===== src/rtl/p_hardisc.sv =====
// Shared definitions for the iterative multiply/divide unit: RV32M funct3
// encodings, the MDU state enum and the operand-signedness classes.
package p_hardisc;

  localparam logic [2:0] MDU_F_MUL    = 3'b000;
  localparam logic [2:0] MDU_F_MULH   = 3'b001;
  localparam logic [2:0] MDU_F_MULHSU = 3'b010;
  localparam logic [2:0] MDU_F_MULHU  = 3'b011;
  localparam logic [2:0] MDU_F_DIV    = 3'b100;
  localparam logic [2:0] MDU_F_DIVU   = 3'b101;
  localparam logic [2:0] MDU_F_REM    = 3'b110;
  localparam logic [2:0] MDU_F_REMU   = 3'b111;

  typedef enum logic [1:0] {IDLE, CALC, DONE} mdu_state;

  typedef enum logic [2:0] {
    CLS_MUL_UU, CLS_MUL_SS, CLS_MUL_SU, CLS_DIV_S, CLS_DIV_U
  } mdu_class;

  // Ops in one class produce the same 2*XLEN result, so they can share a cache entry.
  function automatic mdu_class mdu_class_of(input logic [2:0] funct);
    if (funct[2]) return funct[0] ? CLS_DIV_U : CLS_DIV_S;
    if (funct == MDU_F_MULH) return CLS_MUL_SS;
    if (funct == MDU_F_MULHSU) return CLS_MUL_SU;
    return CLS_MUL_UU;
  endfunction

  function automatic logic mdu_takes_low(input logic [2:0] funct);
    return (funct == MDU_F_MUL) || (funct == MDU_F_DIV) || (funct == MDU_F_DIVU);
  endfunction

endpackage


===== src/rtl/mdu_div_step.sv =====
// DIV_BPC cascaded restoring-division steps on unsigned magnitudes.
module mdu_div_step #(
  parameter int XLEN    = 32,
  parameter int DIV_BPC = 1
) (
  input  logic [XLEN-1:0] rem,
  input  logic [XLEN-1:0] quot,
  input  logic [XLEN-1:0] divisor,
  output logic [XLEN-1:0] rem_next,
  output logic [XLEN-1:0] quot_next
);

  logic [XLEN:0] trial;
  logic [XLEN:0] diff;

  // The dividend is shifted out of the quotient register into the remainder;
  // a non-negative trial difference sets the new quotient bit.
  always_comb begin
    rem_next  = rem;
    quot_next = quot;
    trial     = '0;
    diff      = '0;
    for (int i = 0; i < DIV_BPC; i++) begin
      trial     = {rem_next, quot_next[XLEN-1]};
      diff      = trial - {1'b0, divisor};
      quot_next = {quot_next[XLEN-2:0], ~diff[XLEN]};
      rem_next  = diff[XLEN] ? trial[XLEN-1:0] : diff[XLEN-1:0];
    end
  end

endmodule


===== src/rtl/mdu_iter.sv =====
// Iterative RV32M multiply/divide unit with early completion on special
// divide cases, last-result reuse and abort on flush or withdrawal.
module mdu_iter
  import p_hardisc::*;
#(
  parameter int XLEN    = 32,
  parameter int MUL_BPC = 4,
  parameter int DIV_BPC = 1
) (
  input  logic            s_clk_i,
  input  logic            s_resetn_i,
  input  logic            s_flush_i,
  input  logic            s_stall_i,
  input  logic            s_start_i,
  input  logic [2:0]      s_function_i,
  input  logic [XLEN-1:0] s_operand1_i,
  input  logic [XLEN-1:0] s_operand2_i,
  output logic            s_finished_o,
  output logic [XLEN-1:0] s_result_o,
  output logic            s_busy_o
);

  localparam int PW        = 2 * XLEN;
  localparam int CW        = $clog2(XLEN) + 1;
  localparam int MUL_ITERS = XLEN / MUL_BPC;
  localparam int DIV_ITERS = XLEN / DIV_BPC;
  localparam logic [XLEN-1:0] INT_MIN = {1'b1, {(XLEN-1){1'b0}}};

  mdu_state        state_q, state_d;
  logic [2:0]      func_q;
  logic [XLEN-1:0] op1_q, op2_q;
  logic [CW-1:0]   cnt_q;
  logic [PW-1:0]   acc_q, mcand_q;
  logic [XLEN-1:0] mplier_q;
  logic            mplier_neg_q;
  logic [XLEN-1:0] rem_q, quot_q, divisor_q;
  logic            quot_neg_q, rem_neg_q;
  logic [XLEN-1:0] result_q;
  logic            cache_valid_q;
  mdu_class        cache_class_q;
  logic [XLEN-1:0] cache_op1_q, cache_op2_q;
  logic [PW-1:0]   cache_data_q;

  logic            start_ok, req_sdiv, op1_neg, op2_neg, a_signed, b_signed;
  logic            div_zero, div_ovf, special, cache_hit, last_iter;
  logic [PW-1:0]   fast_data, pp, acc_next, calc_data;
  logic [XLEN-1:0] rem_step, quot_step, quot_fin, rem_fin;

  function automatic logic [XLEN-1:0] pick_half(input logic [2:0] f, input logic [PW-1:0] d);
    return mdu_takes_low(f) ? d[XLEN-1:0] : d[PW-1:XLEN];
  endfunction

  assign start_ok  = s_start_i & ~s_flush_i;
  assign req_sdiv  = s_function_i[2] & ~s_function_i[0];
  assign op1_neg   = s_operand1_i[XLEN-1];
  assign op2_neg   = s_operand2_i[XLEN-1];
  assign a_signed  = (s_function_i == MDU_F_MULH) || (s_function_i == MDU_F_MULHSU);
  assign b_signed  = (s_function_i == MDU_F_MULH);
  assign div_zero  = s_function_i[2] & (s_operand2_i == '0);
  assign div_ovf   = req_sdiv & (s_operand1_i == INT_MIN) & (s_operand2_i == '1);
  assign special   = div_zero | div_ovf;
  assign cache_hit = cache_valid_q & (cache_class_q == mdu_class_of(s_function_i))
                   & (cache_op1_q == s_operand1_i) & (cache_op2_q == s_operand2_i);
  // Both fast paths are packed as {high/remainder, low/quotient}.
  assign fast_data = div_zero ? {s_operand1_i, {XLEN{1'b1}}}
                   : div_ovf  ? {{XLEN{1'b0}}, s_operand1_i}
                   : cache_data_q;
  assign last_iter = cnt_q == (func_q[2] ? CW'(DIV_ITERS - 1) : CW'(MUL_ITERS - 1));

  // Shift-add partial product; the multiplier's sign weight is -2^XLEN, so it
  // is subtracted once the multiplicand has reached that alignment.
  always_comb begin
    pp = '0;
    for (int j = 0; j < MUL_BPC; j++)
      if (mplier_q[j]) pp = pp + (mcand_q << j);
    if (last_iter && mplier_neg_q) pp = pp - (mcand_q << MUL_BPC);
    acc_next = acc_q + pp;
  end

  mdu_div_step #(.XLEN(XLEN), .DIV_BPC(DIV_BPC)) u_div_step (
    .rem       (rem_q),
    .quot      (quot_q),
    .divisor   (divisor_q),
    .rem_next  (rem_step),
    .quot_next (quot_step)
  );

  assign quot_fin  = quot_neg_q ? -quot_step : quot_step;
  assign rem_fin   = rem_neg_q ? -rem_step : rem_step;
  assign calc_data = func_q[2] ? {rem_fin, quot_fin} : acc_next;

  always_ff @(posedge s_clk_i or negedge s_resetn_i) begin
    if (!s_resetn_i) state_q <= IDLE;
    else             state_q <= state_d;
  end

  always_comb begin
    state_d = state_q;
    case (state_q)
      IDLE: if (start_ok) state_d = (special || cache_hit) ? DONE : CALC;
      CALC: begin
        if (s_flush_i || !s_start_i) state_d = IDLE;
        else if (last_iter)          state_d = DONE;
      end
      DONE:    if (s_flush_i || !s_start_i || !s_stall_i) state_d = IDLE;
      default: state_d = IDLE;
    endcase
  end

  always_comb begin
    s_finished_o = (state_q == DONE);
    s_busy_o     = (state_q != IDLE);
    s_result_o   = result_q;
  end

  // Datapath and reuse cache; both multiply and divide registers are loaded
  // on every capture since only the ones matching the function are consumed.
  always_ff @(posedge s_clk_i or negedge s_resetn_i) begin
    if (!s_resetn_i) begin
      func_q        <= '0;
      op1_q         <= '0;
      op2_q         <= '0;
      cnt_q         <= '0;
      acc_q         <= '0;
      mcand_q       <= '0;
      mplier_q      <= '0;
      mplier_neg_q  <= 1'b0;
      rem_q         <= '0;
      quot_q        <= '0;
      divisor_q     <= '0;
      quot_neg_q    <= 1'b0;
      rem_neg_q     <= 1'b0;
      result_q      <= '0;
      cache_valid_q <= 1'b0;
      cache_class_q <= CLS_MUL_UU;
      cache_op1_q   <= '0;
      cache_op2_q   <= '0;
      cache_data_q  <= '0;
    end else begin
      case (state_q)
        IDLE: if (start_ok) begin
          func_q       <= s_function_i;
          op1_q        <= s_operand1_i;
          op2_q        <= s_operand2_i;
          cnt_q        <= '0;
          acc_q        <= '0;
          mcand_q      <= {{XLEN{a_signed & op1_neg}}, s_operand1_i};
          mplier_q     <= s_operand2_i;
          mplier_neg_q <= b_signed & op2_neg;
          rem_q        <= '0;
          quot_q       <= (req_sdiv && op1_neg) ? -s_operand1_i : s_operand1_i;
          divisor_q    <= (req_sdiv && op2_neg) ? -s_operand2_i : s_operand2_i;
          quot_neg_q   <= req_sdiv & (op1_neg ^ op2_neg);
          rem_neg_q    <= req_sdiv & op1_neg;
          if (special || cache_hit) result_q <= pick_half(s_function_i, fast_data);
        end
        CALC: begin
          if (s_flush_i || !s_start_i) begin
            cache_valid_q <= 1'b0;
          end else begin
            cnt_q    <= cnt_q + 1'b1;
            acc_q    <= acc_next;
            mcand_q  <= mcand_q << MUL_BPC;
            mplier_q <= mplier_q >> MUL_BPC;
            rem_q    <= rem_step;
            quot_q   <= quot_step;
            if (last_iter) begin
              result_q      <= pick_half(func_q, calc_data);
              cache_valid_q <= 1'b1;
              cache_class_q <= mdu_class_of(func_q);
              cache_op1_q   <= op1_q;
              cache_op2_q   <= op2_q;
              cache_data_q  <= calc_data;
            end
          end
        end
        DONE: if (!s_flush_i && !s_start_i) cache_valid_q <= 1'b0;
        default: ;
      endcase
    end
  end

endmodule


===== config.mk =====
export PLATFORM = ihp-sg13g2
export DESIGN_NAME = mdu_iter
export DESIGN_NICKNAME = d
export VERILOG_FILES = /design/src/rtl/p_hardisc.sv /design/src/rtl/mdu_div_step.sv /design/src/rtl/mdu_iter.sv
export SDC_FILE = /design/constraint.sdc
export NUM_CORES = 2
export LEC_CHECK = 0
export BUFFER_PORTS_ARGS = -buffer_cell sg13g2_buf_2
export CAP_MARGIN = 20
export CORE_MARGIN = 20
export CORE_UTILIZATION = 30
export DETAILED_ROUTE_END_ITERATION = 16
export HOLD_SLACK_MARGIN = 0.06
export REMOVE_ABC_BUFFERS = 1
export SLEW_MARGIN = 20
export SYNTH_ARGS = -nofsm -noshare
export SYNTH_HDL_FRONTEND = slang
export SYNTH_SLANG_ARGS = --single-unit

===== constraint.sdc =====
create_clock -name s_clk_i -period 12.6 [get_ports s_clk_i]
set_clock_uncertainty 0.05 [all_clocks]
set_input_delay 0.63 -clock s_clk_i [delete_from_list [all_inputs] [get_ports s_clk_i]]
set_output_delay 0.63 -clock s_clk_i [all_outputs]
set_load 0.01 [all_outputs]

# ---- Word-level counts from Yosys, hierarchy flattened
# Index checks and enable logic that the tools add are counted.
dict set report word_totals {
  register_bits 498
  in_bits 72
  output_inout_bits 34
  wordCells 184
}
dict set report classes {
  add_sub_neg 11
  eq_ne 23
  muxes 84
  bitwise 18
  reduce_logical 28
}
# operator n
set ops {}
lappend ops {{$mux W64} 12}
lappend ops {{$mux W32} 17}
lappend ops {{$add A64 B64 Y64} 4}
lappend ops {{$pmux W32 S2} 4}
lappend ops {{$pmux W64 S2} 2}
lappend ops {{$neg A32 Y32} 4}
lappend ops {{$eq A32 B32 Y1} 2}
lappend ops {{$eq A32 B32 Y1 const B} 2}
lappend ops {{$sub A64 B64 Y64} 1}
lappend ops {{$mux W3} 14}
lappend ops {{$sub A33 B32 Y33} 1}
lappend ops {{$logic_not A32 Y1} 1}
lappend ops {{$mux W1} 24}
lappend ops {{$and A1 B1 Y1} 12}
lappend ops {{$eq A3 B3 Y1 const B} 4}
lappend ops {{$mux W6} 2}
lappend ops {{$pmux W6 S2} 1}
lappend ops {{$reduce_and A3 Y1} 4}
lappend ops {{$mux W2} 5}
lappend ops {{$logic_or A1 B1 Y1} 8}
lappend ops {{$ne A2 B2 Y1 const B} 4}
lappend ops {{$add A6 B1 Y6 const B} 1}
lappend ops {{$eq A3 B1 Y1 const B} 2}
lappend ops {{$eq A3 B2 Y1 const B} 2}
lappend ops {{other kinds (19)} 31}

# ---- Longest topological paths before layout
dict set report logic_depth {
  ltp_word 17
  ltp_mapped 90
  ltp_nobuf 59
}

# ---- Cells and area by module
# Synthesis repeated with hierarchy kept, for this count alone.
dict set report hier_totals {
  hier_cells 9227
  area_unflattened_um2 111740.1
}
# module instances cells_per_inst area_per_inst_um2 seq_area_each_um2
set modules_own_cells {}
lappend modules_own_cells {mdu_iter 1 8347 102998.9 24347.4}
lappend modules_own_cells {mdu_div_step 1 880 8741.2 0.0}

# ---- Least setup slack after synthesis
# No wires, ideal clock.
dict set report synth_timing {
  path_kind {reg2reg}
  from {register mcand_q[0]}
  to {register result_q[28] (netlist: s_result_o[28])}
  setup_time_ps 127
  arrival_time_ps 8792
  required_time_ps 12423
  slack_ps 3631
  path_stages_with_launch 84
  n_path_buf 24
  period_less_slack_ps 8969
  cell_sequence {dfrbpq_1 -> buf_8 -> a21o_1 -> buf_4 -> mux2_1 -> a221oi_1 -> buf_4 -> a22oi_1 -> a221oi_1 -> buf_8 -> nor2_1 -> a21o_2 -> buf_8 -> o21ai_1 -> buf_4 -> mux4_1 -> nor4_2 -> nand4_1 -> [48 not listed] -> o21ai_1 -> a21o_2 -> a221oi_1 -> buf_4 -> nand3_1 -> nand4_1 -> buf_4 -> a21oi_2 -> o21ai_1 -> buf_4 -> nand3_1 -> buf_2 -> a21oi_2 -> xor2_1 -> xnor2_1 -> mux4_1 -> nand2_2 -> a22oi_1}
}
dict set report synth_between {
  elab_chain_cells 15
}
# element line_no
set synth_rtl {}
lappend synth_rtl {{start: declaration} mdu_iter.sv:33} ;# logic [PW-1:0] acc_q, mcand_q;
lappend synth_rtl {{start signal: assignment} mdu_iter.sv:147} ;# mcand_q <= {{XLEN{a_signed & op1_neg}}, s_operand1_i};
lappend synth_rtl {{start signal: assignment} mdu_iter.sv:163} ;# mcand_q <= mcand_q << MUL_BPC;
lappend synth_rtl {{$mux W64} mdu_iter.sv:75} ;# if (mplier_q[j]) pp = pp + (mcand_q << j);
lappend synth_rtl {{$add A64 B64 Y64} mdu_iter.sv:75}
lappend synth_rtl {{$mux W64} mdu_iter.sv:75}
lappend synth_rtl {{$add A64 B64 Y64} mdu_iter.sv:75}
lappend synth_rtl {{$mux W64} mdu_iter.sv:75}
lappend synth_rtl {{$add A64 B64 Y64} mdu_iter.sv:75}
lappend synth_rtl {{$mux W64} mdu_iter.sv:75}
lappend synth_rtl {{$sub A64 B64 Y64} mdu_iter.sv:76} ;# if (last_iter && mplier_neg_q) pp = pp - (mcand_q << MUL_BPC);
lappend synth_rtl {{$mux W64 (*)} mdu_iter.sv:76}
lappend synth_rtl {{$add A64 B64 Y64 (*)} mdu_iter.sv:77} ;# acc_next = acc_q + pp;
lappend synth_rtl {{$mux W64 (*)} mdu_iter.sv:90} ;# assign calc_data = func_q[2] ? {rem_fin, quot_fin} : acc_next;
lappend synth_rtl {{$mux W32 (*)} mdu_iter.sv:50} ;# return mdu_takes_low(f) ? d[XLEN-1:0] : d[PW-1:XLEN];
lappend synth_rtl {{$mux W32 (*)} mdu_iter.sv:167} ;# if (last_iter) begin
lappend synth_rtl {{$mux W32 (*)} mdu_iter.sv:158} ;# if (s_flush_i || !s_start_i) begin
lappend synth_rtl {{$pmux W32 S2 (*)} mdu_iter.sv:140} ;# case (state_q)
lappend synth_rtl {{end signal: assignment} mdu_iter.sv:155} ;# if (special || cache_hit) result_q <= pick_half(s_function_i, fast_data);
lappend synth_rtl {{end signal: assignment} mdu_iter.sv:168} ;# result_q <= pick_half(func_q, calc_data);
lappend synth_rtl {{end: declaration} mdu_iter.sv:38} ;# logic [XLEN-1:0] result_q;
# Every way passes the cells marked *; elsewhere a longest branch is shown, timed or not. The select of a mux whose other input is x is not followed.
# A chain may end at the register's enable or synchronous reset.

# ---- Worst setup path after layout
dict set report layout_timing {
  from {register mplier_q[0]}
  to {register result_q[28] (netlist: s_result_o[28])}
}
dict set report layout_between {
  elab_chain_cells 15
}
# element line_no
set layout_rtl {}
lappend layout_rtl {{start: declaration} mdu_iter.sv:34} ;# logic [XLEN-1:0] mplier_q;
lappend layout_rtl {{start signal: assignment} mdu_iter.sv:148} ;# mplier_q <= s_operand2_i;
lappend layout_rtl {{start signal: assignment} mdu_iter.sv:164} ;# mplier_q <= mplier_q >> MUL_BPC;
lappend layout_rtl {{$mux W64 (*)} mdu_iter.sv:75}
lappend layout_rtl {{$add A64 B64 Y64} mdu_iter.sv:75}
lappend layout_rtl {{$mux W64 (*)} mdu_iter.sv:75}
lappend layout_rtl {{$add A64 B64 Y64} mdu_iter.sv:75}
lappend layout_rtl {{$mux W64 (*)} mdu_iter.sv:75}
lappend layout_rtl {{$add A64 B64 Y64} mdu_iter.sv:75}
lappend layout_rtl {{$mux W64 (*)} mdu_iter.sv:75}
lappend layout_rtl {{$sub A64 B64 Y64} mdu_iter.sv:76}
lappend layout_rtl {{$mux W64 (*)} mdu_iter.sv:76}
lappend layout_rtl {{$add A64 B64 Y64 (*)} mdu_iter.sv:77}
lappend layout_rtl {{$mux W64 (*)} mdu_iter.sv:90}
lappend layout_rtl {{$mux W32 (*)} mdu_iter.sv:50}
lappend layout_rtl {{$mux W32 (*)} mdu_iter.sv:167}
lappend layout_rtl {{$mux W32 (*)} mdu_iter.sv:158}
lappend layout_rtl {{$pmux W32 S2 (*)} mdu_iter.sv:140}
# Marks and branches as above.

==> flow_summary.toml <==
[worst_setup_path]
path_buf_inv = 13
cp_top_family = "compound AO/OA/AOI/OAI gates"
slowest_stage = "a221oi_1"
slowest_delay_ns = 0.31
end_kind = "flip-flop"
crit_arrival_ns = 11.86
required_ns = 12.74
critPathMaxFanout = 8
criticalPathCategory = "flip-flop to flip-flop"
critPathLaunchType = "flip-flop"

[power]
p_leak_nw = 16200
peakVddDrop_v = 0.00367
power.density_nw_per_um2 = 69.6

[routing]
firstDrtPassIters = 5
wl_per_cell_microns = 31.7
wl_microns = 270000
num_vias = 61283
drc = 0
drt_iter0_markers = 4561
vias_per_cell = 7.21
ant_nets = 0

[global_routing]
grt_pass1_vias = 57527
grt_start_max_net_pins = 17
overflow = 0
antenna_found_initial = 4
grt_pass1_wl_microns = 406000
track_usage_pct = 8.08

[clock_tree]
clock_tree.root_cell = "buf_16"
postCtsHoldBufs = 0
clkLatencyLatePin_ns = 0.35
cts_made_buffers = 80
cts_sinks = 497
cts_tree = "built"
clkTransAtPathRegs_ns = 0.02
cts-htree-levels = 4
cts_buffer_depth = 3

[timing]
drv_fanout = 1
setup_violations = 0
post-route-min-period_ns = 11.72
tightestPinTransition_ns = 0.797
maxSlewViolCount = 0
fin_ws_ns = 0.878
hold_violations = 0
rsz0062_at_grt = "true"
period_share_pct = 93.0
slew_headroom_pct = 68.2
clock.fmax_mhz = 85.3

[logic_synthesis]
synth_common_cells = "nand2_1 (979), o21ai_1 (941), nor2_1 (762)"
synthCells = 8809
yosysWarnings = 1
muxShareOfSynthArea_pct = 5.49
synthSimpleGateAreaFrac_pct = 28.1
syn_area_per_cell_sq_um = 12.3
synth_comb_area_leader = "simple AND/OR/NAND/NOR gates"
synth_area_sq_um = 108000
synth_top_area_share_pct = 22.5
ys_seq_elements = 497
seq_area_frac_synth_pct = 22.5
ys.flop_type = "dfrbpq_1"
synth_top_area_cell = "dfrbpq_1"
synth_compound_area_share_pct = 20.7
synthTopCellsByArea = "dfrbpq_1 (23%), o21ai_1 (7.9%), xnor2_1 (7.1%)"
synth_cell_type_count = 42
synth.most_common_cell = "nand2_1"
synth_xor_area_share_pct = 9.26

[placed_design]
dp_hpwl_microns = 220000
place_area_sq_um = 102000
numPortBuffers = 105
preCtsSetupSlack_ns = 0.251
routabilityCongestion = 0.516

[cells_and_area]
fin_nets = 8571
final_util_pct = 29.5
diodes = 0
area_delta_synth_final_pct = -2.17
n_fill_cell = 24455
finalInstanceArea_sq_um = 106000
drive_above_1_share_pct = 4.04

[floorplan]
core-area_sq_um = 358000
die_area_sq_um = 410000
start_util_pct = 30.2
rows = 158
taps = 0
dieWidth_microns = 640
die_y_microns = 640
ios = 106

[status]
violations = "max-fanout violations"
status = "finished, violations left"

[worst_hold_path]
hold_class = "flip-flop to flip-flop"

[job]
drv_cap = 0
## final timing paths
kind	slack [ns]	depth (start not counted)	end	from
worst min register to register	0.23	2	mplier_q[21]	mplier_q[21]
worst min-delay path	0.23	2	mplier_q[21]	mplier_q[21]
worst max register to register	0.88	70	s_result_o[28]	mplier_q[0]
min in group asynchronous	0.48	1	acc_q[8]	s_resetn_i
worst max-delay path	0.88	70	s_result_o[28]	mplier_q[0]
max in group asynchronous	10.13	8	acc_q[52]	s_resetn_i
## stage by stage
| stage | total power [W] | TNS (ns) | hold slack [ns] | instances |
|---|---|---|---|---|
| 6_report | 0.00736 | 0 | 0.230 | 8500 |
| 4_1_cts | 0.00724 | 0 | 0.233 | 8444 |
| 3_5_place_dp | 0.00579 | 0 | 0.225 | 8361 |
| 2_1_floorplan | 0.00485 | 0 | 0.210 | 7459 |
| 3_3_place_gp | 0.00571 | 0 | 0.221 | 8361 |
| 5_1_grt | 0.00773 | -0.431 | 0.243 | 8500 |
## where the power goes
part	switching (W)	total, W	internal [W]
logic	0.00219	0.00344	0.00125
registers	0.000122	0.00246	0.00234
clock network	0.000498	0.00146	0.000946
## kinds of logic after synthesis
family | count (synthesis)
AOI/OAI and AO/OA | 2181
buffers and inverters | 1652
DFF | 497
muxes | 306
and+or+nand+nor | 3483
xor gates and xnor gates | 690
## worst register-to-register path: cells and delay by family (launching register included)
| kind | cells | stage delay [ns] |
|---|---|---|
| AOI/OAI and AO/OA | 34 | 5.55 |
| buffers and inverters | 13 | 2.23 |
| and+or+nand+nor | 14 | 1.77 |
| xor gates and xnor gates | 7 | 1.30 |
| muxes | 2 | 0.46 |
| DFF | 1 | 0.22 |
## routing by layer
layer / routed length (microns) / vias up / GRT usage, %
Metal1: - / 29554 / -
Metal2: 126000 / 28864 / 18.9
Metal3: 124000 / 2817 / 13.4
Metal4: 19200 / 48 / 0.542
Metal5: 355 / - / 0
## flip-flops by register name, indices dropped and copies added (netlist names), 6 cells and up
register	cells
cache_op1_q	32
op2_q	32
cache_op2_q	32
quot_q	32
acc_q	64
rem_q	32
op1_q	32
mplier_q	32
mcand_q	64
s_result_o	32
divisor_q	31
cache_data_q	64
cnt_q	6
## area by class of cell
type	count	area, sq um	area share (%)
multi-input cells	6660	68900	65.1
clock inverters	1	5.44	0.00514
flip-flops and latches	497	24300	23.0
clock buffers	82	3720	3.52
repair buffers	958	7220	6.82
inverters	302	1660	1.57
## placed cells by master, fill, tap and decap left out, types with 217 or more instances in the layout
master	synthesis	layout
a21oi_1	537	537
a221oi_1	217	217
nor3_1	223	221
mux2_1	285	285
nor2_1	762	761
nand2_1	979	979
a22oi_1	220	220
o21ai_1	941	941
xnor2_1	527	527
buf_1	755	836
nand3_1	360	360
inv_1	292	293
a21o_1	219	219
dfrbpq_1	497	497
## what timing repair did
item | 4_1_cts | 5_1_grt
endpoints found under the setup margin | 0 | 31
resized for setup | 0 | 6
setup buffers | 0 | 56
(Power assumes the default switching activity.)
